## src/rtl/cef_wr_if.sv

```systemverilog
// Coefficient row stream in from TQ and row write bus out to mode decision.
// master: row producer/write consumer side; slave: the cef_wr block.
`ifndef COEFF_WIDTH
`define COEFF_WIDTH 16
`endif

interface cef_wr_if #(
  parameter int COEFF_WIDTH = `COEFF_WIDTH
);
  logic                      in_valid_i;
  logic                      in_ready_o;
  logic [COEFF_WIDTH*32-1:0] in_data_i;
  logic                      cef_wen_o;
  logic [4:0]                cef_widx_o;
  logic [COEFF_WIDTH*32-1:0] cef_data_o;

  modport master (
    output in_valid_i,
    output in_data_i,
    input  in_ready_o,
    input  cef_wen_o,
    input  cef_widx_o,
    input  cef_data_o
  );

  modport slave (
    input  in_valid_i,
    input  in_data_i,
    output in_ready_o,
    output cef_wen_o,
    output cef_widx_o,
    output cef_data_o
  );
endinterface

```

## src/rtl/cef_wr.sv

```systemverilog
// Writes TU coefficient rows into the 32x32 CU coefficient store.
// Ports: clk, rst_n (sync, active-high), start_i/tu_size_i/tu_y_i,
// bus (rows in, writes out), nz_o, done_o, err_o.
`ifndef COEFF_WIDTH
`define COEFF_WIDTH 16
`endif

module cef_wr #(
  parameter int COEFF_WIDTH = `COEFF_WIDTH
) (
  input  logic       clk,
  input  logic       rst_n,
  input  logic       start_i,
  input  logic [1:0] tu_size_i,
  input  logic [2:0] tu_y_i,
  cef_wr_if.slave    bus,
  output logic       nz_o,
  output logic       done_o,
  output logic       err_o
);

  localparam int DW = COEFF_WIDTH * 32;

  typedef enum logic [1:0] {
    IDLE,
    RUN,
    DONE
  } state_e;

  state_e          state_q, state_d;
  logic [1:0]      size_q, size_d;
  logic [4:0]      base_q, base_d;
  logic [4:0]      cnt_q, cnt_d;
  logic            nz_q, nz_d;
  logic            wen_q, wen_d;
  logic [4:0]      widx_q, widx_d;
  logic [DW-1:0]   data_q, data_d;
  logic            done_q, done_d;
  logic            err_q, err_d;

  logic [5:0]      n_start;
  logic [5:0]      n_cur;
  logic [6:0]      end_row;
  logic            fit;
  logic            accept;
  logic [DW-1:0]   masked;
  logic            row_nz;

  assign n_start = 6'd4 << tu_size_i;
  assign n_cur   = 6'd4 << size_q;
  assign end_row = {2'b00, tu_y_i, 2'b00}
                 + {1'b0, n_start};
  assign fit     = end_row <= 7'd32;
  assign accept  = (state_q == RUN)
                 & bus.in_valid_i;

  // Lanes beyond the TU width are zeroed and
  // excluded from the nonzero flag.
  always_comb begin
    masked = '0;
    row_nz = 1'b0;
    for (int i = 0; i < 32; i++) begin
      if (6'(i) < n_cur) begin
        masked[i*COEFF_WIDTH +: COEFF_WIDTH] =
          bus.in_data_i[i*COEFF_WIDTH +: COEFF_WIDTH];
        if (|bus.in_data_i[i*COEFF_WIDTH +: COEFF_WIDTH])
          row_nz = 1'b1;
      end
    end
  end

  always_comb begin
    state_d = state_q;
    size_d  = size_q;
    base_d  = base_q;
    cnt_d   = cnt_q;
    nz_d    = nz_q;
    wen_d   = 1'b0;
    widx_d  = widx_q;
    data_d  = data_q;
    done_d  = 1'b0;
    err_d   = 1'b0;
    unique case (state_q)
      IDLE: begin
        if (start_i) begin
          if (fit) begin
            state_d = RUN;
            size_d  = tu_size_i;
            base_d  = {tu_y_i, 2'b00};
            cnt_d   = '0;
            nz_d    = 1'b0;
          end else begin
            err_d = 1'b1;
          end
        end
      end
      RUN: begin
        if (accept) begin
          wen_d  = 1'b1;
          widx_d = base_q + cnt_q;
          data_d = masked;
          nz_d   = nz_q | row_nz;
          cnt_d  = cnt_q + 5'd1;
          if ({1'b0, cnt_q} == n_cur - 6'd1) begin
            state_d = DONE;
            done_d  = 1'b1;
          end
        end
      end
      DONE: state_d = IDLE;
      default: state_d = IDLE;
    endcase
  end

  always_ff @(posedge clk) begin
    if (rst_n) begin
      state_q <= IDLE;
      size_q  <= '0;
      base_q  <= '0;
      cnt_q   <= '0;
      nz_q    <= 1'b0;
      wen_q   <= 1'b0;
      widx_q  <= '0;
      data_q  <= '0;
      done_q  <= 1'b0;
      err_q   <= 1'b0;
    end else begin
      state_q <= state_d;
      size_q  <= size_d;
      base_q  <= base_d;
      cnt_q   <= cnt_d;
      nz_q    <= nz_d;
      wen_q   <= wen_d;
      widx_q  <= widx_d;
      data_q  <= data_d;
      done_q  <= done_d;
      err_q   <= err_d;
    end
  end

  assign bus.in_ready_o = (state_q == RUN);
  assign bus.cef_wen_o  = wen_q;
  assign bus.cef_widx_o = widx_q;
  assign bus.cef_data_o = data_q;
  assign nz_o           = nz_q;
  assign done_o         = done_q;
  assign err_o          = err_q;

endmodule

```

## src/flat_wrapper.sv

```systemverilog
// flat-port wrapper written by rule: the top's interface ports become plain ports
module cef_wr_flat 
#(
  parameter int COEFF_WIDTH = `COEFF_WIDTH
)
  (clk, rst_n, start_i, tu_size_i, tu_y_i, nz_o, done_o, err_o, bus_in_valid_i, bus_in_data_i, bus_in_ready_o, bus_cef_wen_o, bus_cef_widx_o, bus_cef_data_o);
  cef_wr_if #(.COEFF_WIDTH(COEFF_WIDTH)) bus_i ();
  input  logic clk;
  input  logic rst_n;
  input  logic start_i;
  input  logic [1:0] tu_size_i;
  input  logic [2:0] tu_y_i;
  output logic nz_o;
  output logic done_o;
  output logic err_o;
  input wire logic [$bits(bus_i.in_valid_i)-1:0] bus_in_valid_i;
  input wire logic [$bits(bus_i.in_data_i)-1:0] bus_in_data_i;
  output wire logic [$bits(bus_i.in_ready_o)-1:0] bus_in_ready_o;
  output wire logic [$bits(bus_i.cef_wen_o)-1:0] bus_cef_wen_o;
  output wire logic [$bits(bus_i.cef_widx_o)-1:0] bus_cef_widx_o;
  output wire logic [$bits(bus_i.cef_data_o)-1:0] bus_cef_data_o;
  assign bus_i.in_valid_i = bus_in_valid_i;
  assign bus_i.in_data_i = bus_in_data_i;
  assign bus_in_ready_o = bus_i.in_ready_o;
  assign bus_cef_wen_o = bus_i.cef_wen_o;
  assign bus_cef_widx_o = bus_i.cef_widx_o;
  assign bus_cef_data_o = bus_i.cef_data_o;
  cef_wr #(.COEFF_WIDTH(COEFF_WIDTH)) u_core (.clk(clk), .rst_n(rst_n), .start_i(start_i), .tu_size_i(tu_size_i), .tu_y_i(tu_y_i), .bus(bus_i), .nz_o(nz_o), .done_o(done_o), .err_o(err_o));
endmodule
```

## config.mk

```make
export PLATFORM = ihp-sg13g2
export DESIGN_NAME = cef_wr_flat
export DESIGN_NICKNAME = d
export VERILOG_FILES = /design/src/rtl/cef_wr_if.sv /design/src/rtl/cef_wr.sv /design/src/flat_wrapper.sv
export SDC_FILE = /design/constraint.sdc
export NUM_CORES = 1
export LEC_CHECK = 0
export ABC_AREA = 1
export BUFFER_PORTS_ARGS = -buffer_cell sg13g2_buf_2
export CORE_ASPECT_RATIO = 1.75
export CORE_MARGIN = 22
export CORE_UTILIZATION = 25
export DETAILED_ROUTE_END_ITERATION = 7
export HOLD_SLACK_MARGIN = 0.08
export SYNTH_ARGS = -nofsm -noshare
export SYNTH_HDL_FRONTEND = slang
export SYNTH_SLANG_ARGS = --single-unit
```

## constraint.sdc

```tcl
create_clock -name clk -period 2 [get_ports clk]
set_clock_uncertainty 0.1 [all_clocks]
set_input_delay 0.4 -clock clk [delete_from_list [all_inputs] [get_ports clk]]
set_output_delay 0.4 -clock clk [all_outputs]
set_load 0.03 [all_outputs]
```

==> results.ini, run 1 <==
[floorplanning]
dieWidth_um = 367
rows = 149
coreArea_um2 = 182000
dieArea_um2 = 224000
tap-cell-count = 0
initial_core_util_pct = 25.1
io_pins = 1043
die_h_um = 609

[finish]
antenna_cells = 0
nets = 5739
drive_gt1_share_pct = 23.3
final_cells = 5230
syn_to_final_growth_pct = 58.9

[yosys]
yosys.cell_count.top_type = nand2_1
synth_simple_gate_area_share_pct = 25.0
syn_area_um2 = 45600
yosys-top-cells-area = dfrbpq_1, nand2_1, nand3_1
muxShareOfSynthArea_pct = 0
synth_top_cell_area_share_pct = 57.2
synth_comb_area_leader = simple AND/OR/NAND/NOR gates
yosys-top-cells-count = nand2_1, dfrbpq_1, nand3_1
avgSynthCellArea_um2 = 15.7
yosysWarnings = 1
synth_xor_area_share_pct = 0.127
synth_ff_type = dfrbpq_1
ys_seq_area_share_pct = 57.2
synth_cell_type_count = 22
synthCells = 2898
synth_compound_area_share_pct = 11.9
synth_seq_cells = 533
synth_top_area_cell = dfrbpq_1

[critical_path]
crit_end = u_core.nz_o
r2r_cells = 7
cp.arrival_ps = 1980
r2r_end = u_core.bus.cef_data_o[154]
startpoint_type = primary input
cp-end-kind = flop
required_ps = 2140
crit_type = in -> reg
cp-startpoint = bus_in_data_i[310]
worstPathMaxFanout = 2
regToRegStartpoint = u_core.size_q[1]
r2r_slack_ps = 330

[grt]
use_metal3_pct = 14.0
grt.overflow.total = 0
grt_pass1_vias = 28300
grt_antenna_before_repair = 2
grt_busiest_layer = Metal2
grt_util_metal4_pct = 1.10
grt_use_total_pct = 9.71
grt_pass1_wl_um = 239000
grt_use_metal2_pct = 24.8
grt_max_degree = 17

[placement]
portBuffers = 1042
dp.cells = 4647
dp_hpwl_um = 138000
gp_congestion = 0.621

[timing]
grt_setup_unrepaired = false
holdWs_ps = 176
tightestPinTransition_ps = 406
finalSetupViolCount = 0
relSlewSlack_pct = 83.8
finalHoldViolations = 0
drv_fanout = 1
fmax_mhz = 542
finalMaxSlewViolations = 0
fin_crit_ps = 1850
fin_crit_sh_pct = 92.3

[detailed_routing]
totalWireLength_um = 173000
viasPerCell = 5.59
route.detailed.drc = 0
final_antenna_net_count = 0
drtPass1Iterations = 5
wl_per_cell_um = 33.2
initialDrtViolationCount = 2134
vias = 29200

[power]
power.density_nw_per_um2 = 384
p_seq_share_pct = 53.0
pwr-share-clk_pct = 38.1
swShare_pct = 17.8
vdd_drop_max_uv = 9140
leakage_nw = 7360
p_comb_share_pct = 9.0
switchingPower_mw = 4.94
power_mw = 27.8
intPower_mw = 22.9

[clock_tree]
clkSinkCount = 533
insertion_delay_ps = 350
tritoncts = done
cts_max_path_buffers = 3
cts_setup_buffers = 0
root_buffer = buf_16
cts_buffers = 84
clk_pin_slew_worst_paths_ps = 30
h-tree-depth = 4

[outcome]
status = finished with violations
violations = max-fanout violations

[worst_hold_path]
hold_path.class = in -> reg

[job]
max_cap_violations = 0

[how the worst min path moves through the flow]
stage                                     startpoint  slack, ps  cells after the start                    endpoint
after CTS                         bus_in_data_i[366]         80                      3  u_core.bus.cef_data_o[366]
after global routing              bus_in_data_i[425]         80                      3  u_core.bus.cef_data_o[425]
after global placement    u_core.bus.cef_data_o[198]        180                      2  u_core.bus.cef_data_o[198]
after detailed placement  u_core.bus.cef_data_o[205]        180                      2  u_core.bus.cef_data_o[205]
after floorplan                      u_core.cnt_q[1]        170                      2             u_core.cnt_q[1]
final                             bus_in_data_i[236]        180                      3  u_core.bus.cef_data_o[236]
[timing repair]
item | CTS | global route
setup endpoints to repair | 0 | 1
hold buffers | 485 | 0
hold endpoints to repair | 485 | 0
gates resized for setup | 0 | 4
[placed cells by master (no fill, tap or decap), drive strengths merged]
cell type / instances
buf: 1543
nand2: 639
dfrbpq: 533
tiehi: 533
dlygate4sd3: 485
nand3: 457
a21oi: 352
nor2: 327
o21ai: 246
inv: 87
nor3: 9
nor4: 6
nand2b: 4
nor2b: 3
xor2: 3
a22oi: 2
xnor2: 1
[routing by layer]
metal / wire length [um] / part of all wire (%)
Metal2: 89200 / 51
Metal3: 71200 / 41
Metal4: 12900 / 7.4
Metal5: 155 / 0.089
[per-stage QoR]
stage                     cell area, um^2  util (%)  worst slack, ps  TNS [ps]
final                               72500      39.9              154         0
after global routing                72500      39.9             21.9         0
after CTS                           72500      39.9             49.7         0
after detailed placement            60100      33.1             -152      -152
after global placement              60100      33.1             -150      -150
after floorplan                     49500         -              671         0
[power by group through the flow]
| stage | clock network, mW | logic (mW) | registers [mW] |
|---|---|---|---|
| after floorplan | 0 | 0.739 | 15.0 |
| after global placement | 0 | 1.82 | 14.8 |
| after detailed placement | 0 | 1.84 | 14.8 |
| after CTS | 10.7 | 2.45 | 14.7 |
| after global routing | 11.1 | 2.69 | 14.7 |
| final | 10.6 | 2.50 | 14.7 |
[flip-flops by register name, indices dropped and copies added, names as in the netlist]
name                   count
u_core.bus.cef_wen_o       1
u_core.bus.cef_widx_o      5
u_core.done_o              1
u_core.state_q             2
u_core.bus.cef_data_o    512
u_core.nz_o                1
u_core.base_q              3
u_core.size_q              2
u_core.cnt_q               5
u_core.err_o               1
[logic make-up (layout without fill, tap and decap cells)]
| group | count (synthesis) | count (layout) |
|---|---|---|
| AOI/OAI and AO/OA | 600 | 600 |
| buffers and inverters | 315 | 2115 |
| DFF | 533 | 533 |
| other | 1 | 533 |
| and+or+nand+nor | 1445 | 1445 |
| xor gates and xnor gates | 4 | 4 |
[final cells by class]
cell class	count	area, um^2
fillers	11000	109000
flip-flops and latches	533	26100
repair buffers	1930	20700
multi-input cells	2049	16900
clock buffers	98	4420
tie cells	533	3870
inverters	87	484
[critical path, cell delays in order]
cell           delay [ps]
dlygate4sd3_1         390
buf_2                  90
nor2_1                 70
buf_2                  90
nand2_1                50
nor2_1                 70
nand2_1                80
nor2_1                 90
nand2_1               150
buf_4                 120
nor2_1                 60
nand2_1                80
nand2_2                90
nand2_1                70
nand2_1                40
nand2_1                40
Power figures use the tool's default switching activity.
==> run 2: changes to the inputs <==
Settings changed: RECOVER_POWER set to 50.
==> run 2 against run 1 <==
  * Clock power barely moved
  * Combinational power fell by 2%
  * The run still ends with max-fanout violations unresolved
  * Core utilization fell by 0.52 points
  * Die area unchanged
  * Sequential share of layout area is 0.47 points higher
==> results.ini, run 2 (synthesis gave the netlist of run 1 again) <==
[grt]
grt_util_metal4_pct = 1.10  ; unchanged
grt_max_degree = 17  ; unchanged
grt_use_total_pct = 9.71  ; unchanged
grt.overflow.total = 0  ; unchanged
use_metal3_pct = 14.0  ; unchanged
grt_antenna_before_repair = 2  ; unchanged
grt_pass1_wl_um = 239000  ; unchanged
grt_pass1_vias = 28300  ; unchanged
grt_busiest_layer = Metal2
grt_use_metal2_pct = 24.8  ; unchanged

[detailed_routing]
final_antenna_net_count = 0  ; unchanged
wl_per_cell_um = 33.1  ; -0.23%
vias = 29200  ; -0.18%
initialDrtViolationCount = 2167  ; +1.5%
drtPass1Iterations = 5  ; unchanged
route.detailed.drc = 0  ; unchanged
viasPerCell = 5.58  ; -0.18%
totalWireLength_um = 173000  ; -0.23%

[finish]
nets = 5739  ; unchanged
largest_reg_flops = 512  ; unchanged
final_cell_mix = buf_1, nand2_1, buf_2, dfrbpq_1, tiehi
final_cells = 5230  ; unchanged
fillers = 11300  ; +2.9%
final_core_util_pct = 39.4  ; -0.52 points
mostFrequentLayoutCell = buf_1
drive_gt1_share_pct = 13.5  ; -9.9 points
antenna_cells = 0  ; unchanged
syn_to_final_growth_pct = 56.8

[floorplanning]
dieArea_um2 = 224000  ; unchanged
coreArea_um2 = 182000  ; unchanged
rows = 149  ; unchanged
io_pins = 1043  ; unchanged
tap-cell-count = 0  ; unchanged
die_h_um = 609  ; unchanged
initial_core_util_pct = 25.1  ; unchanged
dieWidth_um = 367  ; unchanged

[critical_path]
cp-end-kind = flop
crit_type = in -> reg
startpoint_type = primary input
cp.arrival_ps = 1990  ; about the same
crit_family = simple AND/OR/NAND/NOR gates
required_ps = 2130  ; about the same
critPathBufInv = 4  ; unchanged
crit_top_cell = nand2_1
worstPathMaxFanout = 2  ; unchanged
slowest_stage = dlygate4sd3_1
r2r_cells = 11  ; +4
crit_chain = dlygate4sd3_1 -> buf_2 -> nor2_1 -> nand2_1 -> nor2_1 -> nand2_1 -> buf_4 -> nor2_1 -> nand2_1 -> nand2_1 -> nand2_1 -> nor2_1 -> buf_2 -> nand2_1 -> nand2_1 -> nand2_1
cp.depth = 16  ; unchanged
cpPeakStageDelay_ps = 390  ; about the same

[clock_tree]
cts_setup_buffers = 0  ; unchanged
root_buffer = buf_16
h-tree-depth = 4  ; unchanged
insertion_delay_ps = 350  ; about the same
tritoncts = done
cts_buffers = 84  ; unchanged
cts_max_path_buffers = 3  ; unchanged
clk_pin_slew_worst_paths_ps = 30  ; about the same
clkSinkCount = 533  ; unchanged

[job]
max_cap_violations = 0  ; unchanged

[worst_hold_path]
hold_path.class = in -> reg
hold-path-cell-count = 3  ; unchanged

[timing]
tightestPinTransition_ps = 394  ; -11.6 ps
finalSetupViolCount = 0  ; unchanged
fin_tns_setup_ps = 0  ; unchanged
holdWs_ps = 171  ; -4.53 ps
finalHoldViolations = 0  ; unchanged
drv_fanout = 1  ; unchanged
fin_crit_sh_pct = 93.0  ; +0.71 points
fin_crit_ps = 1860  ; +14.2 ps
fmax_mhz = 537  ; -0.76%
grt_setup_unrepaired = false
finalMaxSlewViolations = 0  ; unchanged
relSlewSlack_pct = 84.3  ; +0.46 points

[placement]
dp.cells = 4647  ; unchanged
portBuffers = 1042  ; unchanged
dp_hpwl_um = 138000  ; unchanged
gp_congestion = 0.621  ; unchanged

[outcome]
violations = max-fanout violations
status = finished with violations

[power]
leakage_nw = 7340  ; -0.32%
vdd_drop_max_uv = 9140  ; about the same
power_mw = 27.8  ; -0.13%
power.density_nw_per_um2 = 388  ; +1.2%

==> run 2: path summary, 6_finish.rpt <==
kind,from,end,slack (ps)
worst min-delay path,bus_in_data_i[126],u_core.bus.cef_data_o[126],170
worst min register to register,u_core.bus.cef_data_o[175],u_core.bus.cef_data_o[175],190
worst max register to register,u_core.state_q[0],u_core.bus.cef_data_o[25],190
worst max-delay path,bus_in_data_i[92],u_core.nz_o,140
==> run 2: what timing repair did <==
action | in CTS | in global routing
hold endpoints to repair | 485 | 0
hold buffers | 485 | 0
resized for setup | 0 | 4
setup endpoints to repair | 0 | 1
==> run 2: stage by stage <==
step | area (um^2) | worst slack [ps]
3_5_place_dp | 60100 | -152
2_1_floorplan | 49500 | 671
3_3_place_gp | 60100 | -150
5_1_grt | 71600 | 21.9
6_report | 71600 | 139
4_1_cts | 72500 | 49.7
==> run 2: area by class of cell <==
| cell class | instances | area [um^2] | share of cell area (%) |
|---|---|---|---|
| Multi-Input combinational cell | 2049 | 16900 | 23.6 |
| Clock buffer | 98 | 4420 | 6.18 |
| Tie cell | 533 | 3870 | 5.41 |
| Timing Repair Buffer | 1930 | 19800 | 27.6 |
| Sequential cell | 533 | 26100 | 36.5 |
| Inverter | 87 | 484 | 0.677 |
==> run 2: report_power, final <==
group | internal, mW | switching [mW]
clock | 7.07 | 3.52
combinational | 1.10 | 1.36
sequential | 14.7 | 0.0624
==> run 2: layer usage <==
metal,routed length [um],vias to the layer above
Metal1,-,14200
Metal2,88800,13600
Metal3,71200,1382
Metal4,12900,22
Metal5,125,-
==> run 2: worst reg2reg max path: cells and delay by family (launching register included) <==
| kind | cells | stage delay, ps |
|---|---|---|
| buf+inv | 7 | 930 |
| simple gates | 2 | 300 |
| compound gates | 2 | 190 |
| flops | 1 | 180 |
==> run 3: changes to the inputs <==
Settings changed: CORE_MARGIN 22 to 20.
==> run 3 against run 2 <==
  * The flow still finishes with violations (max-fanout violations)
  * Worst setup slack worse by 18 ps
  * Fmax down 0.96%
  * Hold slack worse by 24 ps
  * Sequential share of layout area up 1.5 points
  * Clock power about the same
  * Largest power group unchanged
  * Core utilization down 1.3 points
  * Critical path type unchanged
  * Combinational power down 9.3%
  * Clock-buffer cell count unchanged
  * Wire length down 3.5%
==> results.ini, run 3 (synthesis gave the netlist of run 1 again) <==
[timing]
fin_crit_sh_pct = 93.9  ; +0.90 points
fin_tns_setup_ps = 0  ; unchanged
fin_crit_ps = 1880  ; +17.9 ps
relSlewSlack_pct = 86.6  ; +2.3 points
grt_setup_unrepaired = false
finalHoldViolations = 0  ; unchanged
tightestPinTransition_ps = 336  ; -58.6 ps
finalMaxSlewViolations = 0  ; unchanged
finalSetupViolCount = 0  ; unchanged
drv_fanout = 1  ; unchanged
fmax_mhz = 532  ; -0.96%
holdWs_ps = 147  ; -23.9 ps

[critical_path]
crit_family = simple AND/OR/NAND/NOR gates
critPathBufInv = 5  ; +1
crit_chain = dlygate4sd3_1 -> buf_2 -> nor2_1 -> nand2_1 -> nor2_1 -> buf_2 -> nand2_1 -> nor2_1 -> nand2_1 -> nor2_1 -> buf_8 -> nor2_1 -> nor2_1 -> buf_2 -> nand2_1 -> nand2_1 -> nand2_1
regToRegStartpoint = u_core.state_q[0]
cp-startpoint = bus_in_data_i[222]
required_ps = 2130  ; about the same
cp-end-kind = flop
startpoint_type = primary input
worstPathMaxFanout = 2  ; unchanged
crit_type = in -> reg
slowest_stage = dlygate4sd3_1
cp.arrival_ps = 2010  ; +20 ps
cpPeakStageDelay_ps = 400  ; about the same

[detailed_routing]
totalWireLength_um = 167000  ; -3.5%
drtPass1Iterations = 5  ; unchanged
initialDrtViolationCount = 2015  ; -7.0%
route.detailed.drc = 0  ; unchanged
final_antenna_net_count = 0  ; unchanged
wl_per_cell_um = 33.1  ; about the same
vias = 28000  ; -4.2%
viasPerCell = 5.55  ; -0.61%

[floorplanning]
tap-cell-count = 0  ; unchanged
rows = 148  ; -0.67%
die_h_um = 605  ; -0.66%
io_pins = 1043  ; unchanged
initial_core_util_pct = 25.3  ; +0.17 points
dieWidth_um = 363  ; -1.1%
dieArea_um2 = 220000  ; -1.7%
coreArea_um2 = 180000  ; -0.67%

[clock_tree]
h-tree-depth = 4  ; unchanged
cts_max_path_buffers = 3  ; unchanged
root_buffer = buf_16
clkSinkCount = 533  ; unchanged
cts_buffers = 84  ; unchanged
cts_setup_buffers = 0  ; unchanged
tritoncts = done
clk_pin_slew_worst_paths_ps = 20  ; about the same
insertion_delay_ps = 340  ; about the same

[grt]
grt_busiest_layer = Metal2
grt_use_metal2_pct = 24.2  ; -0.60 points
grt_use_total_pct = 9.51  ; -0.20 points
grt_max_degree = 17  ; unchanged
grt_antenna_before_repair = 1  ; -1
grt_pass1_vias = 27100  ; -4.1%
grt_pass1_wl_um = 230000  ; -3.6%
use_metal3_pct = 14.0  ; -0.070 points
grt_util_metal4_pct = 0.930  ; -0.17 points
grt.overflow.total = 0  ; unchanged

[finish]
fillers = 11600  ; +2.1%
antenna_cells = 0  ; unchanged
syn_to_final_growth_pct = 50.6
mostFrequentLayoutCell = buf_1
drive_gt1_share_pct = 14.0  ; +0.50 points
final_cell_mix = buf_1, nand2_1, buf_2, dfrbpq_1, tiehi
nets = 5552  ; -3.3%
largest_reg_flops = 512  ; unchanged

[outcome]
violations = max-fanout violations
status = finished with violations

[placement]
portBuffers = 1042  ; unchanged
dp_hpwl_um = 138000  ; about the same
gp_congestion = 0.648  ; +4.3%

[worst_hold_path]
hold_path.class = in -> reg
worstHoldStart = start_i

[power]
power.density_nw_per_um2 = 401  ; +3.2%
vdd_drop_max_uv = 41900  ; +360%
leakage_nw = 7350  ; +0.16%

[job]
max_cap_violations = 0  ; unchanged

-- run 3: changes by cell type in the layout (fill, tap and decap cells not counted), moves of 2 or more --
| cell | previous run | this run |
|---|---|---|
| buf_4 | 11 | 9 |
| buf_2 | 570 | 563 |
| buf_8 | 16 | 25 |
| dlygate4sd3_1 | 485 | 311 |
| buf_1 | 849 | 836 |
-- run 3: report_power, final --
group	switching, mW	internal, mW	total (mW)
clock	3.51	7.07	10.6
combinational	1.30	0.928	2.23
sequential	0.0600	14.7	14.7
total	4.88	22.7	27.5
-- run 3: worst paths after layout --
| kind | end | slack, ps | cells after the start |
|---|---|---|---|
| max | u_core.nz_o | 120 | 17 |
| min | u_core.err_o | 150 | 3 |
| max reg2reg | u_core.bus.cef_data_o[17] | 180 | 11 |
| min reg2reg | u_core.bus.cef_data_o[163] | 190 | 2 |
-- run 3: worst min-delay path: stages --
cell and delay, ps:
buf_2 60, inv_1 50, nor4_1 50
-- run 3: repair_timing --
item / 4_1_cts / 5_1_grt
endpoints found under the setup margin: 0 / 1
hold buffers: 287 / 24
hold endpoints to repair: 287 / 24
gates resized for setup: 0 / 4
-- run 3: final cells by class --
| type | instances | area [um^2] | share of cell area (%) |
|---|---|---|---|
| sequential | 533 | 26100 | 38.0 |
| timing repair buffer | 1743 | 17000 | 24.7 |
| multi-input combinational | 2049 | 16900 | 24.6 |
| clock buffer | 98 | 4420 | 6.44 |
| tie | 533 | 3870 | 5.63 |
| inverter | 87 | 483 | 0.702 |
-- run 3: metrics by stage --
stage | total power, mW | util, % | setup slack, ps | instance area, um^2 | cells
after CTS | 27.7 | 38.4 | 19.8 | 69300 | 5019
after global placement | 16.7 | 33.4 | -279 | 60200 | 4634
after global routing | 28.3 | 38.1 | 2.12 | 68700 | 5043
after detailed placement | 16.7 | 33.4 | -262 | 60200 | 4634
final | 27.5 | 38.1 | 121 | 68700 | 5043
after floorplan | 15.7 | - | 671 | 49500 | 3430
-- run 3: routing by layer --
metal,wire length [um],part of all wire (%)
Metal4,10900,6.6
Metal2,86300,52
Metal5,3,0.0018
Metal3,69600,42
